`config.mk`:
```
export PLATFORM = ihp-sg13g2
export DESIGN_NAME = rr_mux_arbiter
export DESIGN_NICKNAME = d
export VERILOG_FILES = /design/src/rtl/rr_mux_arbiter_pkg.sv /design/src/rtl/rr_mux_arbiter_sat_counter.sv /design/src/rtl/rr_mux_arbiter.sv
export SDC_FILE = /design/constraint.sdc
export NUM_CORES = 1
export LEC_CHECK = 0
export BUFFER_PORTS_ARGS = -buffer_cell sg13g2_buf_4
export CORE_MARGIN = 17
export CORE_UTILIZATION = 52
export CTS_CLUSTER_DIAMETER = 150
export CTS_CLUSTER_SIZE = 8
export DETAILED_ROUTE_END_ITERATION = 7
export GPL_TIMING_DRIVEN = 0
export PLACE_DENSITY = 0.87
export SLEW_MARGIN = 10
export SYNTH_ARGS = -nofsm -noshare
export SYNTH_HDL_FRONTEND = slang
export SYNTH_SLANG_ARGS = --single-unit
```
`constraint.sdc`:
```
create_clock -name clk -period 1.3 [get_ports clk]
set_input_delay 0.195 -clock clk [delete_from_list [all_inputs] [get_ports clk]]
set_output_delay 0.195 -clock clk [all_outputs]
set_load 0.05 [all_outputs]
```
`src/rtl/rr_mux_arbiter_pkg.sv`:
```
// Shared encodings for the two-source round-robin mux arbiter.
// No logic of its own; constants only.
// Source and state encodings are fixed so debug views stay comparable.
package rr_mux_arbiter_pkg;

  // Source encoding, matching the downstream mux select (0 picks a, 1 picks b)
  localparam logic SRC_A = 1'b0;
  localparam logic SRC_B = 1'b1;

  // Output register occupancy
  localparam logic ST_EMPTY = 1'b0;
  localparam logic ST_FULL  = 1'b1;

endpackage

```
`src/rtl/rr_mux_arbiter_sat_counter.sv`:
```
// Saturating event counter: counts cycles with inc high, sticks at all-ones.
// Latency: q reflects an inc one cycle later.
// No backpressure; inc is sampled every cycle, excess events at saturation are ignored.
module sat_counter #(
  parameter int CNT_W = 16
) (
  input  logic             clk,
  input  logic             rst_n,
  input  logic             inc,
  output logic [CNT_W-1:0] q
);

  localparam logic [CNT_W-1:0] CNT_MAX = {CNT_W{1'b1}};
  localparam logic [CNT_W-1:0] CNT_ONE = {{(CNT_W-1){1'b0}}, 1'b1};

  // Count up on inc, hold once the maximum is reached instead of wrapping
  always_ff @(posedge clk or negedge rst_n) begin
    if (!rst_n) begin
      q <= '0;
    end else if (inc && (q != CNT_MAX)) begin
      q <= q + CNT_ONE;
    end
  end

endmodule

```
`src/rtl/rr_mux_arbiter.sv`:
```
// Two-source round-robin arbiter driving a 2:1 mux select into a one-entry output register.
// Latency: word accepted in cycle N is presented on out_* in cycle N+1.
// Backpressure: readys drop while the register is full and out_ready is low; drain+refill in one cycle.
module rr_mux_arbiter
  import rr_mux_arbiter_pkg::*;
#(
  parameter int WIDTH = 8,
  parameter int CNT_W = 16
) (
  input  logic             clk,
  input  logic             rst_n,
  input  logic             a_valid,
  input  logic [WIDTH-1:0] a_data,
  output logic             a_ready,
  input  logic             b_valid,
  input  logic [WIDTH-1:0] b_data,
  output logic             b_ready,
  output logic             sel,
  output logic             out_valid,
  output logic [WIDTH-1:0] out_data,
  output logic             out_src,
  input  logic             out_ready,
  output logic [CNT_W-1:0] cnt_a,
  output logic [CNT_W-1:0] cnt_b
);

  logic state_q;   // output register occupancy
  logic last_q;    // source granted most recently; the other one wins a tie
  logic sel_q;     // select held while no new grant is made

  logic slot_free;
  logic grant;
  logic take;
  logic accept;
  logic inc_a;
  logic inc_b;

  // Arbitration and handshake: grant only when the register can take a word
  always_comb begin
    slot_free = (state_q == ST_EMPTY) | out_ready;
    if (a_valid & b_valid) begin
      grant = ~last_q;
    end else if (b_valid) begin
      grant = SRC_B;
    end else begin
      grant = SRC_A;
    end
    // rst_n gates take so no ready leaks out while reset is held
    take    = rst_n & slot_free & (a_valid | b_valid);
    sel     = take ? grant : sel_q;
    a_ready = take & (grant == SRC_A) & a_valid;
    b_ready = take & (grant == SRC_B) & b_valid;
    inc_a   = a_valid & a_ready;
    inc_b   = b_valid & b_ready;
    accept  = inc_a | inc_b;
  end

  assign out_valid = (state_q == ST_FULL);

  // Occupancy, priority pointer and output register; a new word may replace one being drained
  always_ff @(posedge clk or negedge rst_n) begin
    if (!rst_n) begin
      state_q  <= ST_EMPTY;
      last_q   <= SRC_B;
      sel_q    <= SRC_A;
      out_data <= '0;
      out_src  <= SRC_A;
    end else if (accept) begin
      state_q  <= ST_FULL;
      out_data <= sel ? b_data : a_data;
      out_src  <= sel;
      last_q   <= sel;
      sel_q    <= sel;
    end else if (out_ready) begin
      state_q  <= ST_EMPTY;
    end
  end

  sat_counter #(.CNT_W(CNT_W)) u_cnt_a (
    .clk   (clk),
    .rst_n (rst_n),
    .inc   (inc_a),
    .q     (cnt_a)
  );

  sat_counter #(.CNT_W(CNT_W)) u_cnt_b (
    .clk   (clk),
    .rst_n (rst_n),
    .inc   (inc_b),
    .q     (cnt_b)
  );

endmodule

```
`ihp-sg13g2_excerpts/config.mk`:
```
# From ihp-sg13g2/config.mk (excerpt)
# A value set with ?= is a default, which the design's own settings replace.
export DONT_USE_CELLS += \
sg13g2_lgcp_1 \
sg13g2_sighold \
sg13g2_slgcp_1 \
sg13g2_dfrbp_2
export IO_PLACER_V ?= Metal2
export IO_PLACER_H ?= Metal3
export MIN_ROUTING_LAYER    ?= Metal2
export MAX_ROUTING_LAYER    ?= Metal5
```
`ihp-sg13g2_excerpts/tech.lef`:
```
# From ihp-sg13g2/lef/sg13g2_tech.lef (excerpt)
LAYER Metal1
  TYPE ROUTING ;
  DIRECTION HORIZONTAL ;
  PITCH 0.42 ;
  WIDTH 0.16 ;
END Metal1
LAYER Metal2
  TYPE ROUTING ;
  DIRECTION VERTICAL ;
  PITCH 0.48 ;
  WIDTH 0.20 ;
END Metal2
LAYER Metal3
  TYPE ROUTING ;
  DIRECTION HORIZONTAL ;
  PITCH 0.42 ;
  WIDTH 0.20 ;
END Metal3
LAYER Metal4
  TYPE ROUTING ;
  DIRECTION VERTICAL ;
  PITCH 0.48 ;
  WIDTH 0.20 ;
END Metal4
LAYER Metal5
  TYPE ROUTING ;
  DIRECTION HORIZONTAL ;
  PITCH 0.42 ;
  WIDTH 0.20 ;
END Metal5
# From ihp-sg13g2/lef/sg13g2_stdcell.lef (excerpt)
SITE CoreSite
  CLASS CORE ;
  SIZE 0.48 BY 3.78 ;
END CoreSite
```
`ihp-sg13g2_excerpts/setRC.tcl`:
```
# From ihp-sg13g2/setRC.tcl (excerpt)
# kohm/um and pF/um, for estimates until the routed wires are extracted.
set_layer_rc -layer Metal2 -resistance 2.53519E-03 -capacitance 1.69121E-04
set_layer_rc -layer Metal3 -resistance 1.54329E-03 -capacitance 1.82832E-04
set_layer_rc -layer Metal4 -resistance 6.31424E-04 -capacitance 1.66454E-04
set_layer_rc -layer Metal5 -resistance 6.84051E-04 -capacitance 8.57431E-05
set_wire_rc -signal -resistance 2.07259E-03 -capacitance 1.73072E-04
set_wire_rc -clock -resistance 2.48603E-03 -capacitance 1.44812E-04
```
`ihp-sg13g2_excerpts/cells.lib`:
```
/* An excerpt, not the whole library; the values are those that the flow read. Cells: for some kinds
   of gate, the type with the most total area after synthesis (run 1). It also covers part of the
   worst setup path after synthesis (run 1). Some of that path's arcs have their delay table, with
   only the index points near the path's slews and loads. Of an arc's conditions, only those that
   set its delay on the path are kept. Everything else is left out. */
/* ihp-sg13g2/lib/sg13g2_stdcell_typ_1p20V_25C.lib */
library (sg13g2_stdcell_typ_1p20V_25C) {
  delay_model : table_lookup;
  capacitive_load_unit (1,pf);
  leakage_power_unit : "1pW";
  time_unit : "1ns";
  voltage_unit : "1V";
  nom_temperature : 25;
  nom_voltage : 1.2;
  operating_conditions (sg13g2_stdcell_typ_1p20V_25C) {
    process : 1;
    temperature : 25;
    voltage : 1.2;
  }
  lu_table_template (TIMING_DELAY_7x7ds1) {
    variable_1 : input_net_transition;
    variable_2 : total_output_net_capacitance;
  }
  cell (sg13g2_and3_1) {
    area : 12.7008;
    pin (X) {
      direction : "output";
      function : "(A*B*C)";
      max_capacitance : 0.3;
      timing () {
        related_pin : "B";
        timing_sense : positive_unate;
        timing_type : combinational;
        cell_rise (TIMING_DELAY_7x7ds1) {
          index_1 ("0.0966, 0.174, 0.3294");
          index_2 ("0.001, 0.0234, 0.039");
          values ( \
            "0.129781, 0.205969, 0.250111", \
            "0.152556, 0.230409, 0.27465", \
            "0.186527, 0.267492, 0.311633" \
          );
        }
      }
    }
    pin (A) {
      direction : "input";
      capacitance : 0.00253572;
    }
    pin (B) {
      direction : "input";
      capacitance : 0.00251441;
    }
    pin (C) {
      direction : "input";
      capacitance : 0.00252248;
    }
  }
  cell (sg13g2_and4_1) {
    area : 14.5152;
    pin (X) {
      direction : "output";
      function : "(A*B*C*D)";
      max_capacitance : 0.3;
      timing () {
        related_pin : "D";
        timing_sense : positive_unate;
        timing_type : combinational;
        cell_rise (TIMING_DELAY_7x7ds1) {
          index_1 ("0.0186, 0.0966, 0.174");
          index_2 ("0.001, 0.0234, 0.039");
          values ( \
            "0.139669, 0.222515, 0.268042", \
            "0.167619, 0.250848, 0.296248", \
            "0.188147, 0.272422, 0.317811" \
          );
        }
      }
    }
    pin (A) {
      direction : "input";
      capacitance : 0.00236977;
    }
    pin (B) {
      direction : "input";
      capacitance : 0.00249579;
    }
    pin (C) {
      direction : "input";
      capacitance : 0.00249119;
    }
    pin (D) {
      direction : "input";
      capacitance : 0.00249915;
    }
  }
  cell (sg13g2_dfrbpq_1) {
    area : 48.9888;
    cell_leakage_power : 510.516;
    pin (Q) {
      direction : "output";
      function : "IQ";
      max_capacitance : 0.3;
      timing () {
        related_pin : "CLK";
        timing_sense : non_unate;
        timing_type : rising_edge;
        cell_rise (TIMING_DELAY_7x7ds1) {
          index_1 ("0.0186, 0.0966");
          index_2 ("0.0234, 0.039, 0.0648");
          values ( \
            "0.221556, 0.264872, 0.336742", \
            "0.259702, 0.303134, 0.374646" \
          );
        }
      }
    }
    pin (CLK) {
      direction : "input";
      capacitance : 0.00276968;
    }
    pin (D) {
      direction : "input";
      capacitance : 0.00141962;
    }
    pin (RESET_B) {
      direction : "input";
      capacitance : 0.00508666;
    }
    ff (IQ,IQN) {
      clear : "RESET_B'";
      clocked_on : "CLK";
      next_state : "D";
    }
  }
  cell (sg13g2_mux2_1) {
    area : 18.144;
    pin (X) {
      direction : "output";
      function : "(!S*A0)+(S*A1)";
      max_capacitance : 0.3;
      timing () {
        related_pin : "S";
        timing_sense : negative_unate;
        timing_type : combinational;
        when : "(A0 * !A1)";
        cell_fall (TIMING_DELAY_7x7ds1) {
          index_1 ("0.0966, 0.174");
          index_2 ("0.001, 0.0234, 0.039");
          values ( \
            "0.171992, 0.237997, 0.274246", \
            "0.193266, 0.259153, 0.295551" \
          );
        }
      }
    }
    pin (A0) {
      direction : "input";
      capacitance : 0.00278055;
    }
    pin (A1) {
      direction : "input";
      capacitance : 0.00288461;
    }
    pin (S) {
      direction : "input";
      capacitance : 0.00505031;
    }
  }
  cell (sg13g2_nand4_1) {
    area : 10.8864;
    pin (Y) {
      direction : "output";
      function : "!(A*B*C*D)";
      max_capacitance : 0.3;
      timing () {
        related_pin : "D";
        timing_sense : negative_unate;
        timing_type : combinational;
        cell_fall (TIMING_DELAY_7x7ds1) {
          index_1 ("0.0186, 0.0966");
          index_2 ("0.001, 0.0234");
          values ( \
            "0.0829563, 0.26089", \
            "0.108794, 0.289985" \
          );
        }
      }
    }
    pin (A) {
      direction : "input";
      capacitance : 0.00287103;
    }
    pin (B) {
      direction : "input";
      capacitance : 0.00301034;
    }
    pin (C) {
      direction : "input";
      capacitance : 0.00302907;
    }
    pin (D) {
      direction : "input";
      capacitance : 0.00299934;
    }
  }
  cell (sg13g2_nor2_1) {
    area : 7.2576;
    cell_leakage_power : 82.9235;
    pin (Y) {
      direction : "output";
      function : "!(A+B)";
      max_capacitance : 0.3;
    }
    pin (A) {
      direction : "input";
      capacitance : 0.00304068;
    }
    pin (B) {
      direction : "input";
      capacitance : 0.00291906;
    }
  }
  cell (sg13g2_nor3_2) {
    area : 16.3296;
    pin (Y) {
      direction : "output";
      function : "!(A+B+C)";
      max_capacitance : 0.6;
      timing () {
        related_pin : "C";
        timing_sense : negative_unate;
        timing_type : combinational;
        cell_rise (TIMING_DELAY_7x7ds1) {
          index_1 ("0.174, 0.3294");
          index_2 ("0.001, 0.0468, 0.078");
          values ( \
            "0.0837911, 0.313448, 0.451341", \
            "0.103388, 0.372808, 0.514885" \
          );
        }
      }
    }
    pin (A) {
      direction : "input";
      capacitance : 0.00575969;
    }
    pin (B) {
      direction : "input";
      capacitance : 0.0057518;
    }
    pin (C) {
      direction : "input";
      capacitance : 0.00557185;
    }
  }
  cell (sg13g2_xnor2_1) {
    area : 14.5152;
    cell_leakage_power : 194.767;
    pin (Y) {
      direction : "output";
      function : "!(A^B)";
      max_capacitance : 0.3;
    }
    pin (A) {
      direction : "input";
      capacitance : 0.00562179;
    }
    pin (B) {
      direction : "input";
      capacitance : 0.00508831;
    }
  }
}
```
### Word-level counts from Yosys, hierarchy flattened

Cells that the tools add are included.

| operators by class | value |
|---|---|
| $add $sub $neg | 2 |
| multipliers | 0 |
| divide/modulo/power cells | 0 |
| magnitude comparators | 0 |
| equality and inequality tests | 2 |
| shift-type cells | 0 |
| muxes and demuxes | 6 |
| bitwise gates (word level) | 15 |
| reductions and logical operators | 3 |

Operators by type and width:

| kind | number |
|---|---|
| $add 16x1->16 const B | 2 |
| $ne 16x16->1 const B | 2 |
| $and 1x1->1 | 9 |
| $mux 8 | 1 |
| $mux 1 | 5 |
| $not 1->1 | 3 |
| $or 1x1->1 | 3 |
| $logic_and 1x1->1 | 2 |
| $reduce_bool 2->1 | 1 |

| storage, ports and cells | value |
|---|---|
| bits in registers | 43 |
| latch bits | 0 |
| memory bits (writable) | 0 |
| memory bits (read-only) | 0 |
| output and inout bits | 45 |
| logic and storage cells | 34 |
| memories kept | 0 |

### Depth between registers and ports, before layout

Gate-level depths: netlist (run 1).

| depth | value |
|---|---|
| word-level depth | 9 |
| gate-level depth with buffers | 7 |
| mapped depth without buffers | 6 |

### Modules after synthesis

Synthesis (run 1) repeated with hierarchy kept, for this count alone.

| second synthesis, totals | value |
|---|---|
| cells, all modules | 196 |
| area total of the unflattened synthesis | 3610.6 µm² |

By module, submodules not included:

| module | instances | cells each | area an instance (µm²) | seq. area each (µm²) |
|---|---|---|---|---|
| sat_counter | 2 | 68 | 1320.8 | 783.8 |
| rr_mux_arbiter | 1 | 60 | 968.9 | 538.9 |

### Worst setup path after synthesis (run 1)

Ideal clock, no wire load.

| path | value |
|---|---|
| path type | register -> register |
| start point | register u_cnt_b.q[0] |
| end point | register u_cnt_b.q[14] |
| setup time | 0.124 ns |
| arrival time | 1.249 ns |
| data required time | 1.176 ns |
| path slack | -0.072 ns |
| cell stages (with the launch flop) | 6 |
| path through | dfrbpq_1 -> and3_1 -> and4_1 -> nand4_1 -> nor3_2 -> mux2_1 |

| on the way | value |
|---|---|
| word-level cells in the longest chain between the ends | 2 |

RTL lines:

| element | RTL line | text |
|---|---|---|
| from (decl) | rr_mux_arbiter_sat_counter.sv:10 | `output logic [CNT_W-1:0] q` |
| from (signal assigned) | rr_mux_arbiter_sat_counter.sv:21 | `q <= q + CNT_ONE;` |
| parallel branches: the longest is 2 deep, another holds $add 16x1->16 | n/a |  |

Parallel ways; which one is timed is not known.
A chain may end at the register's enable or synchronous reset.

### Worst setup path in the final report (run 1)

| path | value |
|---|---|
| start point | register last_q |
| end point | output sel |

| on the way | value |
|---|---|
| word-level cells in the longest chain between the ends | 3 |

RTL lines:

| element | RTL line | text |
|---|---|---|
| from (decl) | rr_mux_arbiter.sv:28 | `logic last_q;` |
| from (signal assigned) | rr_mux_arbiter.sv:72 | `last_q <= sel;` |
| $not 1->1 | rr_mux_arbiter.sv:42 | `grant = ~last_q;` |
| $mux 1 | rr_mux_arbiter.sv:41 | `if (a_valid & b_valid) begin` |
| $mux 1 | rr_mux_arbiter.sv:50 | `sel = take ? grant : sel_q;` |
| to (decl) | rr_mux_arbiter.sv:18 | `output logic sel,` |

Every way passes these cells.

### Use of the excerpt's cells after synthesis (run 1)

Instances and area:

| library cell | number | area (µm²) |
|---|---|---|
| dfrbpq_1 | 43 | 2106.5 |
| xnor2_1 | 10 | 145.2 |
| nor2_1 | 16 | 116.1 |
| nand4_1 | 8 | 87.1 |
| and4_1 | 5 | 72.6 |
| mux2_1 | 4 | 72.6 |
| and3_1 | 4 | 50.8 |
| nor3_2 | 3 | 49.0 |
| types not in the excerpt (20) | 103 | 926.9 |
| all cells | 196 | 3626.7 |

### Slew, load and delay along the worst setup path after synthesis (run 1)

Ideal clock, no wire load.

| start of the path | value |
|---|---|
| path type | register -> register |
| clock arrival at the launching flip-flop | 0.0000 ns |

Arcs:

| library cell | pins | edge in and out | input slew (ns) | fanout | load capacitance (pF) | cell delay (ns) |
|---|---|---|---|---|---|---|
| dfrbpq_1 | CLK to Q | rise to rise | 0.0000 | 5 | 0.0644 | 0.3266 |
| and3_1 | B to X | rise to rise | 0.2675 | 4 | 0.0102 | 0.2059 |
| and4_1 | D to X | rise to rise | 0.0651 | 4 | 0.0118 | 0.1964 |
| nand4_1 | D to Y | rise to fall | 0.0771 | 5 | 0.0169 | 0.2300 |
| nor3_2 | C to Y | fall to rise | 0.2456 | 1 | 0.0051 | 0.1150 |
| mux2_1 | S to X | rise to fall | 0.1014 | 1 | 0.0014 | 0.1746 |

| at the end point | value |
|---|---|
| arrival time | 1.2485 ns |
| data required time | 1.1762 ns |
| path slack | -0.0723 ns |

==> results of run 1 <==
[per-stage QoR]
stage               setup WS, ps  instance area [um2]  hold WS [ps]
finish                      47.4                 5090           140
detailed placement          -741                 4660           285
global route               -33.9                 5090           124
CTS                      0.00133                 4920           132
global placement            -303                 4580           284
floorplan                   42.5                 3630           292
[sequential cells by signal (all words and copies together) (netlist names)]
signal / cells
u_cnt_a.q: 16
u_cnt_b.q: 16
out_data: 8
last_q: 1
out_valid: 1
sel_q: 1
[Yosys cell counts, types with 3 or more instances]
cell type  instances  area (um2)
nor2_1            16         116
mux2_1             4        72.6
dfrbpq_1          43        2110
o21ai_1            9        81.6
and3_1             4        50.8
nand3_1           12         109
and2_1             5        45.4
nand2b_1           3        27.2
xnor2_1           10         145
a21o_1             4        50.8
xor2_1             6        87.1
inv_1             18        98.0
nor3_2             3        49.0
a22oi_1            8        86.8
and4_1             5        72.6
nand4_1            8        87.1
nand2_1           14         102
a21oi_1           11        99.8
[logic make-up after synthesis]
kind of cell | synth area share [%]
and+or+nand+nor | 20.7
DFF | 58.1
AOI/OAI and AO/OA | 8.80
buffers and inverters | 4.00
xor gates and xnor gates | 6.40
muxes | 2.00
[routing by layer]
layer   global-route usage (%)  up-vias
Metal4                       0        0
Metal5                       0        -
Metal1                       -      927
Metal2                    20.0      767
Metal3                    10.5       38
[worst min-delay path, stage by stage]
cell,delay [ps]
buf_4,50
inv_1,30
o21ai_1,50
[cell type report]
cell class              instances  area [um2]
inverters                      20         123
multi-input cells             130        1380
clock inverters                 5        27.2
fillers                       259        1500
flip-flops and latches         43        2120
plain buffers                   3        29.0
repair buffers                 94        1290
clock buffers                  10         138
[worst min-delay path by stage]
| stage | cells after the start | endpoint | slack [ps] | from |
|---|---|---|---|---|
| after CTS | 3 | out_data[5]$_DFFE_PN0P_ | 130 | b_data[5] |
| final | 3 | out_data[2]$_DFFE_PN0P_ | 140 | b_data[2] |
| after detailed placement | 1 | u_cnt_b.q[1]$_DFFE_PN0P_ | 290 | u_cnt_b.q[1]$_DFFE_PN0P_ |
| after global routing | 3 | out_data[2]$_DFFE_PN0P_ | 120 | b_data[2] |
| after floorplan | 0 | last_q$_DFFE_PN1P_ | 290 | rst_n |
| after global placement | 2 | u_cnt_b.q[2]$_DFFE_PN0P_ | 280 | u_cnt_b.q[2]$_DFFE_PN0P_ |
[timing repair]
item,in CTS,in global routing
hold endpoints to repair,0,0
endpoints found under the setup margin,33,9
gates resized for setup,11,8
setup buffers,7,12
pin swaps,5,2
cloned,0,0
[report_power, final]
part	internal (mW)	total (mW)	switching (mW)
Combinational	0.381	0.964	0.582
Sequential	2.07	2.23	0.158
Clock	0.275	0.569	0.295
==> run_results.csv, run 1 <==
group,metric,value,unit
die,n_tap_cell,0,
die,die_x,118,um
sta,rsz0062_at_grt,"yes",
placed_design,dpl.cell_count,272,
layout,fin_util,77.3,%
logic_synthesis,syn_avg_cell_area,18.5,um2
worst_setup_path,critPathArrivalTime,1060,ps
die,fp-row-count,21,
worst_setup_path,path_cells,"nand2b_1, nand4_1, buf_4, buf_16, inv_8, buf_16, a21o_1, buf_8",
worst_setup_path,critPathBufInv,5,
die,coreArea,6590,um2
layout,antenna_cells,0,
global_route,grt_pass1_vias,1655,
logic_synthesis,yosys_register_bits,43,
sta,setup_violations,0,
cts,cts_max_level,3,
drt,ant_nets,0,
worst_setup_path,rrSetupSlack,70,ps
logic_synthesis,ys_warn_count,1,
layout,layout-drive-gt1-share,31.1,%
drt,routed.top_layer,"Metal4",
drt,drt_iter0_markers,80,
logic_synthesis,synth-main-ff-cell,"dfrbpq_1",
drt,drt_pre_antenna_iters,4,
die,fp.dieH,118,um
global_route,grt_max_degree,9,
logic_synthesis,syn_nets,217,
global_route,grt_pass1_wl,11300,um
worst_setup_path,worstPathRequired,1110,ps
flow_run,cap_violations,0,
worst_setup_path,path_max_fanout,7,
worst_setup_path,r2r-end,"u_cnt_b.q[14]$_DFFE_PN0P_",
sta,relSlewSlack,88.5,%
run_status,status,"finished clean",
layout,layout_common_cells,"buf_4 (78), dfrbpq_1 (38), buf_1 (24)",
drt,wl_metal3,2970,um
worst_setup_path,cp_num_cells,8,
placed_design,dp_hpwl,5600,um
placed_design,portBuffers,65,
logic_synthesis,syn_inst,196,
sta,worstMarginPinSlew,289,ps
power,vdd_drop_max,6.96,mV
layout,fin_nets,322,
power,powerDensity,739,nW/um2
die,die_area,13800,um2
power,design_power_total,3.76,mW
sta,fmax,798,MHz
drt,viasPerCell,5.68,
cts,cts-root-buf,"buf_4",
drt,metal2_length,4480,um
global_route,antenna_found_initial,0,
worst_setup_path,critical_path.top_delay_family,"buffers and inverters",
worst_setup_path,cp_slowest_stage_delay,200,ps
logic_synthesis,ys_seq_area_share,58.1,%
layout,final_common_cell,"buf_4",
global_route,grt_overflow,0,
drt,vias,1732,
cts,clockBufferDepth,2,
cts,cts_sinks,43,
logic_synthesis,synth_cell_types,28,
worst_setup_path,r2r-start,"last_q$_DFFE_PN1P_",
drt,drt_wl_total,7640,um
die,initial_utilization,55.0,%
power,p_leak,139,nW
worst_setup_path,cp_common_cell,"buf_16",
worst_setup_path,startpoint,"last_q$_DFFE_PN1P_",
sta,finalClockSkew,6.15,ps
layout,area_growth_syn_to_layout,40.5,%
worst_setup_path,reg2reg_depth,10,
worst_setup_path,crit_type,"reg -> out",
sta,finalHoldViolCount,0,
cts,postCtsHoldBufs,0,
cts,clkSlewWorstSetupHoldPaths,50,ps
sta,drv_fanout,0,
sta,period_share,96.4,%
global_route,grtUsageTotal,7.34,%
cts,cts_tree,"done",
sta,setup_tns,0,ps
cts,clock_latency,220,ps
die,io_pins,66,
drt,wire_per_inst,25.0,um
hold_path,hp-class,"in -> reg",
cts,numCtsBuffers,9,
sta,slew_violations,0,
worst_setup_path,slowest_stage,"dfrbpq_2",
worst_setup_path,critical_path.endpoint,"sel",
drt,dr_wl_metal4,196,um
layout,final_cells,305,
sta,period_needed,1250,ps
drt,remaining_drc_errors,0,
placed_design,gp_congestion,0.497,
worst_setup_path,cp-end-kind,"output port",
worst_setup_path,start_kind,"flip-flop",
logic_synthesis,synth_area,3630,um2
Power figures use the tool's default switching activity.
==> inputs of run 2 (changes only) <==
CORE_UTILIZATION = 45   (was 52)
PLACE_DENSITY = 0.82   (was 0.87)
==> run 2 against run 1 <==
  * Wire length decreased by 2.0%
  * Die area increased by 11%
  * Sequential share of layout area increased by 0.64 points
  * Clock power rose by 2%
  * Register-to-register slack gained 20 ps
  * First-iteration DRC count increased by 29%
  * Critical endpoint is now u_cnt_b.q[14]$_DFFE_PN0P_
  * Largest power group unchanged
==> run_results.csv, run 2 (synthesis results as in run 1) <==
group,metric,value,unit
sta,rsz0062_at_grt,"no",
global_route,grt_pass1_vias,1736,
cts,numCtsBuffers,9,
power,switchingPower,1.03,mW
layout,fill_cells,398,
layout,multiInputGateArea,1380,um2
worst_setup_path,worstPathRequired,1410,ps
placed_design,dpl.cell_count,273,
global_route,grtUsageTotal,7.12,%
layout,top_regs,"u_cnt_a.q: 16 flops, u_cnt_b.q: 16 flops, out_data: 8 flops",
placed_design,dp_hpwl,5870,um
worst_setup_path,critPathArrivalTime,1320,ps
worst_setup_path,r2r-start,"last_q$_DFFE_PN1P_",
power,p_sw_share,27.3,%
worst_setup_path,crit_type,"reg -> reg",
flow_run,cap_violations,0,
layout,fin_nets,320,
sta,period_needed,1210,ps
worst_setup_path,cp-end-kind,"flip-flop",
sta,period_share,92.9,%
drt,drt_pre_antenna_iters,4,
layout,ff_latch_area,2110,um2
placed_design,placedInstanceArea,4660,um2
drt,metal2_length,3980,um
worst_setup_path,slowest_stage,"dfrbpq_1",
die,fp-row-count,23,
cts,cts_sinks,43,
worst_setup_path,r2r-end,"u_cnt_b.q[14]$_DFFE_PN0P_",
worst_setup_path,cp_slowest_stage_delay,190,ps
drt,wire_per_inst,24.6,um
power,vdd_drop_max,4.70,mV
drt,drt_wl_total,7490,um
drt,routed.top_layer,"Metal4",
sta,finalHoldWorstSlack,136,ps
cts,clockBufferDepth,2,
hold_path,min_path_cells,3,
power,design_power_total,3.75,mW
hold_path,worstHoldStart,"b_data[1]",
drt,dr_wl_metal4,237,um
drt,drt_iter0_markers,103,
die,die_area,15300,um2
sta,relSlewSlack,87.5,%
layout,fin_util,64.6,%
global_route,grt_pass1_wl,12100,um
worst_setup_path,path_cells,"nand2b_1, nand4_1, buf_4, inv_4, buf_8, nand4_1, buf_2, nor3_2, mux2_1",
sta,finalWorstSetupSlack,92.5,ps
power,p_leak,206,nW
sta,finalHoldViolCount,0,
global_route,grt_max_degree,9,
layout,area_growth_syn_to_layout,38.2,%
layout,layout-drive-gt1-share,31.3,%
die,coreArea,7760,um2
worst_setup_path,start_kind,"flip-flop",
placed_design,portBuffers,65,
sta,setup_tns,0,ps
cts,clock_latency,230,ps
layout,final_cells,304,
layout,final_common_cell,"buf_4",
worst_setup_path,rrSetupSlack,90,ps
die,n_tap_cell,0,
drt,viasPerCell,5.50,
worst_setup_path,path_max_fanout,6,
cts,cts_max_level,3,
sta,setup_violations,0,
cts,cts-root-buf,"buf_4",
sta,drv_fanout,0,
die,die_x,124,um
sta,finalClockSkew,4.22,ps
die,fp.dieH,124,um
cts,clkSlewWorstSetupHoldPaths,50,ps
layout,fin_area,5010,um2
drt,remaining_drc_errors,0,
power,powerDensity,748,nW/um2
power,power_frac_clock,15.4,%
layout,layout_common_cells,"buf_4 (76), dfrbpq_1 (39), buf_1 (24)",
run_status,status,"finished clean",
worst_setup_path,reg2reg_depth,9,
die,io_pins,66,
placed_design,place_ws,-515,ps
power,combPwrFrac,25.3,%
worst_setup_path,cp_common_cell,"nand4_1",
cts,cts_tree,"done",
sta,slew_violations,0,
global_route,grt_overflow,0,
hold_path,hp-class,"in -> reg",
power,internal_power,2.73,mW
drt,wl_metal3,3270,um
die,initial_utilization,46.7,%
sta,fmax,828,MHz
global_route,antenna_found_initial,0,
placed_design,gp_congestion,0.535,
drt,ant_nets,0,
power,seqPwrFrac,59.3,%
layout,antenna_cells,0,
sta,worstMarginPinSlew,315,ps
hold_path,min_to,"out_data[1]$_DFFE_PN0P_",
drt,vias,1671,
-- run 2: cell types whose count changed in the layout (fill, tap and decap cells not counted), sizes merged --
cell,delta
buf,-1
-- run 2: worst max-delay path: cells and delay by family, from the launching register on --
kind / cells / cell delay, ps
mux: 1 / 170
simple gates: 4 / 390
flops: 1 / 190
buf+inv: 4 / 340
-- run 2: metal layers --
layer   global-route usage [%]  vias to the layer above
Metal1                       -                      924
Metal2                    18.8                      712
Metal3                    10.8                       35
Metal4                       0                        0
Metal5                       0                        -
-- run 2: timing repair --
action	4_1_cts	5_1_grt
hold buffers	0	0
endpoints found under the setup margin	24	5
pin swaps	4	7
resized for setup	7	6
setup buffers	7	9
-- run 2: cell type report --
class	instances	share of cell area (%)
Clock buffer	11	2.90
Inverter	20	2.32
Buffer	3	0.615
Clock inverter	5	0.543
Multi-Input combinational cell	130	27.5
Timing Repair Buffer	92	23.9
Sequential cell	43	42.2
-- run 2: power groups by stage --
stage	combinational [mW]	sequential, mW	clock, mW
floorplan	0.176	2.58	0
global placement	0.902	2.24	0
detailed placement	0.926	2.25	0
CTS	0.938	2.23	0.598
global route	1.00	2.26	0.658
finish	0.948	2.23	0.578
-- run 2: worst max-delay path by stage --
stage | start | end | slack (ps)
after floorplan | u_cnt_b.q[0]$_DFFE_PN0P_ | u_cnt_b.q[14]$_DFFE_PN0P_ | 40
after global placement | rst_n | a_ready | -320
after detailed placement | rst_n | u_cnt_b.q[13]$_DFFE_PN0P_ | -510
after CTS | last_q$_DFFE_PN1P_ | sel | 10
after global routing | out_valid$_DFFE_PN0P_ | u_cnt_b.q[14]$_DFFE_PN0P_ | 3
final | last_q$_DFFE_PN1P_ | u_cnt_b.q[14]$_DFFE_PN0P_ | 90
==> inputs of run 3 (changes only) <==
==> constraint.sdc (replaced) <==
create_clock -name clk -period 1.3 [get_ports clk]
set_input_delay 0.065 -clock clk [delete_from_list [all_inputs] [get_ports clk]]
set_output_delay 0.065 -clock clk [all_outputs]
set_load 0.05 [all_outputs]
==> run 3 against run 2 <==
  * Via count up 1.1%
  * Sequential power hardly changed
  * Clock power is essentially flat
  * Clock skew is essentially flat
  * Cell count grew 2.6%
  * Setup slack got worse by 11 ps
  * Register-to-register slack barely moved
  * Critical path depth unchanged
  * Highest routed layer unchanged
  * Largest power group unchanged
  * Maximum frequency down 0.93%
  * Cell area rose by 1.3%
==> run_results.csv, run 3 (synthesis results as in run 1) <==
group,metric,value,unit
global_route,antenna_found_initial,0,
placed_design,dpl.cell_count,273,
die,n_tap_cell,0,
layout,area_growth_syn_to_layout,40.0,%
placed_design,portBuffers,65,
layout,layout_common_cells,"buf_4 (76), dfrbpq_1 (38), buf_1 (29)",
worst_setup_path,path_max_fanout,6,
cts,cts_max_level,3,
sta,period_share,93.8,%
drt,drt_wl_total,7530,um
drt,wire_per_inst,24.1,um
flow_run,cap_violations,0,
sta,setup_tns,0,ps
global_route,grt_max_degree,9,
sta,finalClockSkew,3.92,ps
die,die_x,124,um
worst_setup_path,start_kind,"flip-flop",
worst_setup_path,worstPathRequired,1410,ps
sta,slew_violations,0,
sta,drv_fanout,0,
global_route,grt_pass1_vias,1735,
sta,setup_violations,0,
global_route,grt_pass1_wl,12100,um
layout,fin_util,65.4,%
sta,relSlewSlack,87.7,%
layout,antenna_cells,0,
drt,viasPerCell,5.41,
die,fp.dieH,124,um
layout,fin_nets,328,
power,p_leak,205,nW
die,io_pins,66,
worst_setup_path,critPathArrivalTime,1330,ps
cts,clockBufferDepth,2,
cts,cts_sinks,43,
drt,drt_iter0_markers,85,
cts,clock_latency,230,ps
sta,fmax,820,MHz
power,vdd_drop_max,5.60,mV
power,powerDensity,740,nW/um2
cts,cts_tree,"done",
worst_setup_path,rrSetupSlack,80,ps
drt,drt_pre_antenna_iters,4,
die,fp-row-count,23,
layout,layout-drive-gt1-share,30.4,%
cts,cts-root-buf,"buf_4",
cts,numCtsBuffers,9,
drt,vias,1689,
sta,period_needed,1220,ps
placed_design,gp_congestion,0.535,
hold_path,hp-class,"in -> reg",
global_route,grt_overflow,0,
layout,final_cells,312,
power,design_power_total,3.76,mW
worst_setup_path,cp-end-kind,"flip-flop",
cts,clkSlewWorstSetupHoldPaths,40,ps
global_route,grtUsageTotal,7.12,%
sta,worstMarginPinSlew,308,ps
drt,ant_nets,0,
die,coreArea,7760,um2
die,die_area,15300,um2
die,initial_utilization,46.7,%
worst_setup_path,crit_type,"reg -> reg",
run_status,status,"finished clean",
drt,remaining_drc_errors,0,
placed_design,dp_hpwl,5870,um
layout,top_regs,"u_cnt_a.q: 16 flops, u_cnt_b.q: 16 flops, out_data: 8 flops",
layout,final_common_cell,"buf_4",
sta,finalHoldViolCount,0,
[run 3: path summary, 6_finish.rpt]
check / start / to / cells after the start
max in group asynchronous: rst_n / u_cnt_a.q[12]$_DFFE_PN0P_ / 3
worst min register to register: u_cnt_b.q[1]$_DFFE_PN0P_ / u_cnt_b.q[1]$_DFFE_PN0P_ / 1
min in group asynchronous: rst_n / u_cnt_b.q[9]$_DFFE_PN0P_ / 2
worst min-delay path: b_data[5] / out_data[5]$_DFFE_PN0P_ / 3
worst max register to register: last_q$_DFFE_PN1P_ / u_cnt_b.q[14]$_DFFE_PN0P_ / 9
worst max-delay path: last_q$_DFFE_PN1P_ / u_cnt_b.q[14]$_DFFE_PN0P_ / 9
[run 3: layout make-up]
cell class                      count  area, um2
Clock buffer                       11        145
Timing Repair Buffer              100       1260
Sequential cell                    43       2120
Multi-Input combinational cell    130       1380
Fill cell                         388       2680
Inverter                           20        116
Clock inverter                      5       27.2
Buffer                              3       29.0
[run 3: report_power, final]
part / internal [mW] / switching, mW
Sequential: 2.07 / 0.156
Combinational: 0.372 / 0.576
Clock: 0.283 / 0.297
[run 3: timing repair]
action,4_1_cts,5_1_grt
resized for setup,2,7
setup buffers,6,13
endpoints found under the hold margin,3,1
setup endpoints to repair,9,7
pin swaps,3,6
hold buffers,3,1
[run 3: per-stage QoR]
step | setup slack, ps | hold WS [ps] | instance area, um2
finish | 81.1 | 17.8 | 5080
global route | -2.00 | 3.33 | 5080
CTS | 44.5 | 2.66 | 4940
detailed placement | -385 | 244 | 4660
global placement | -146 | 241 | 4580
floorplan | 42.5 | 162 | 3630
[run 3: critical path, cell delays in order (launching register included)]
cell      delay [ps]
dfrbpq_2         190
nand2b_1          70
nand4_1          110
buf_4            120
inv_4             30
buf_8             70
nand4_1          130
buf_2            130
nor3_2            90
mux2_1           170
[run 3: per-layer routing]
metal	GRT usage [%]	vias to the layer above	routed length (um)
Metal5	0	-	0
Metal4	0	0	99
Metal3	10.7	24	3250
Metal2	18.9	722	4180
Metal1	-	943	-
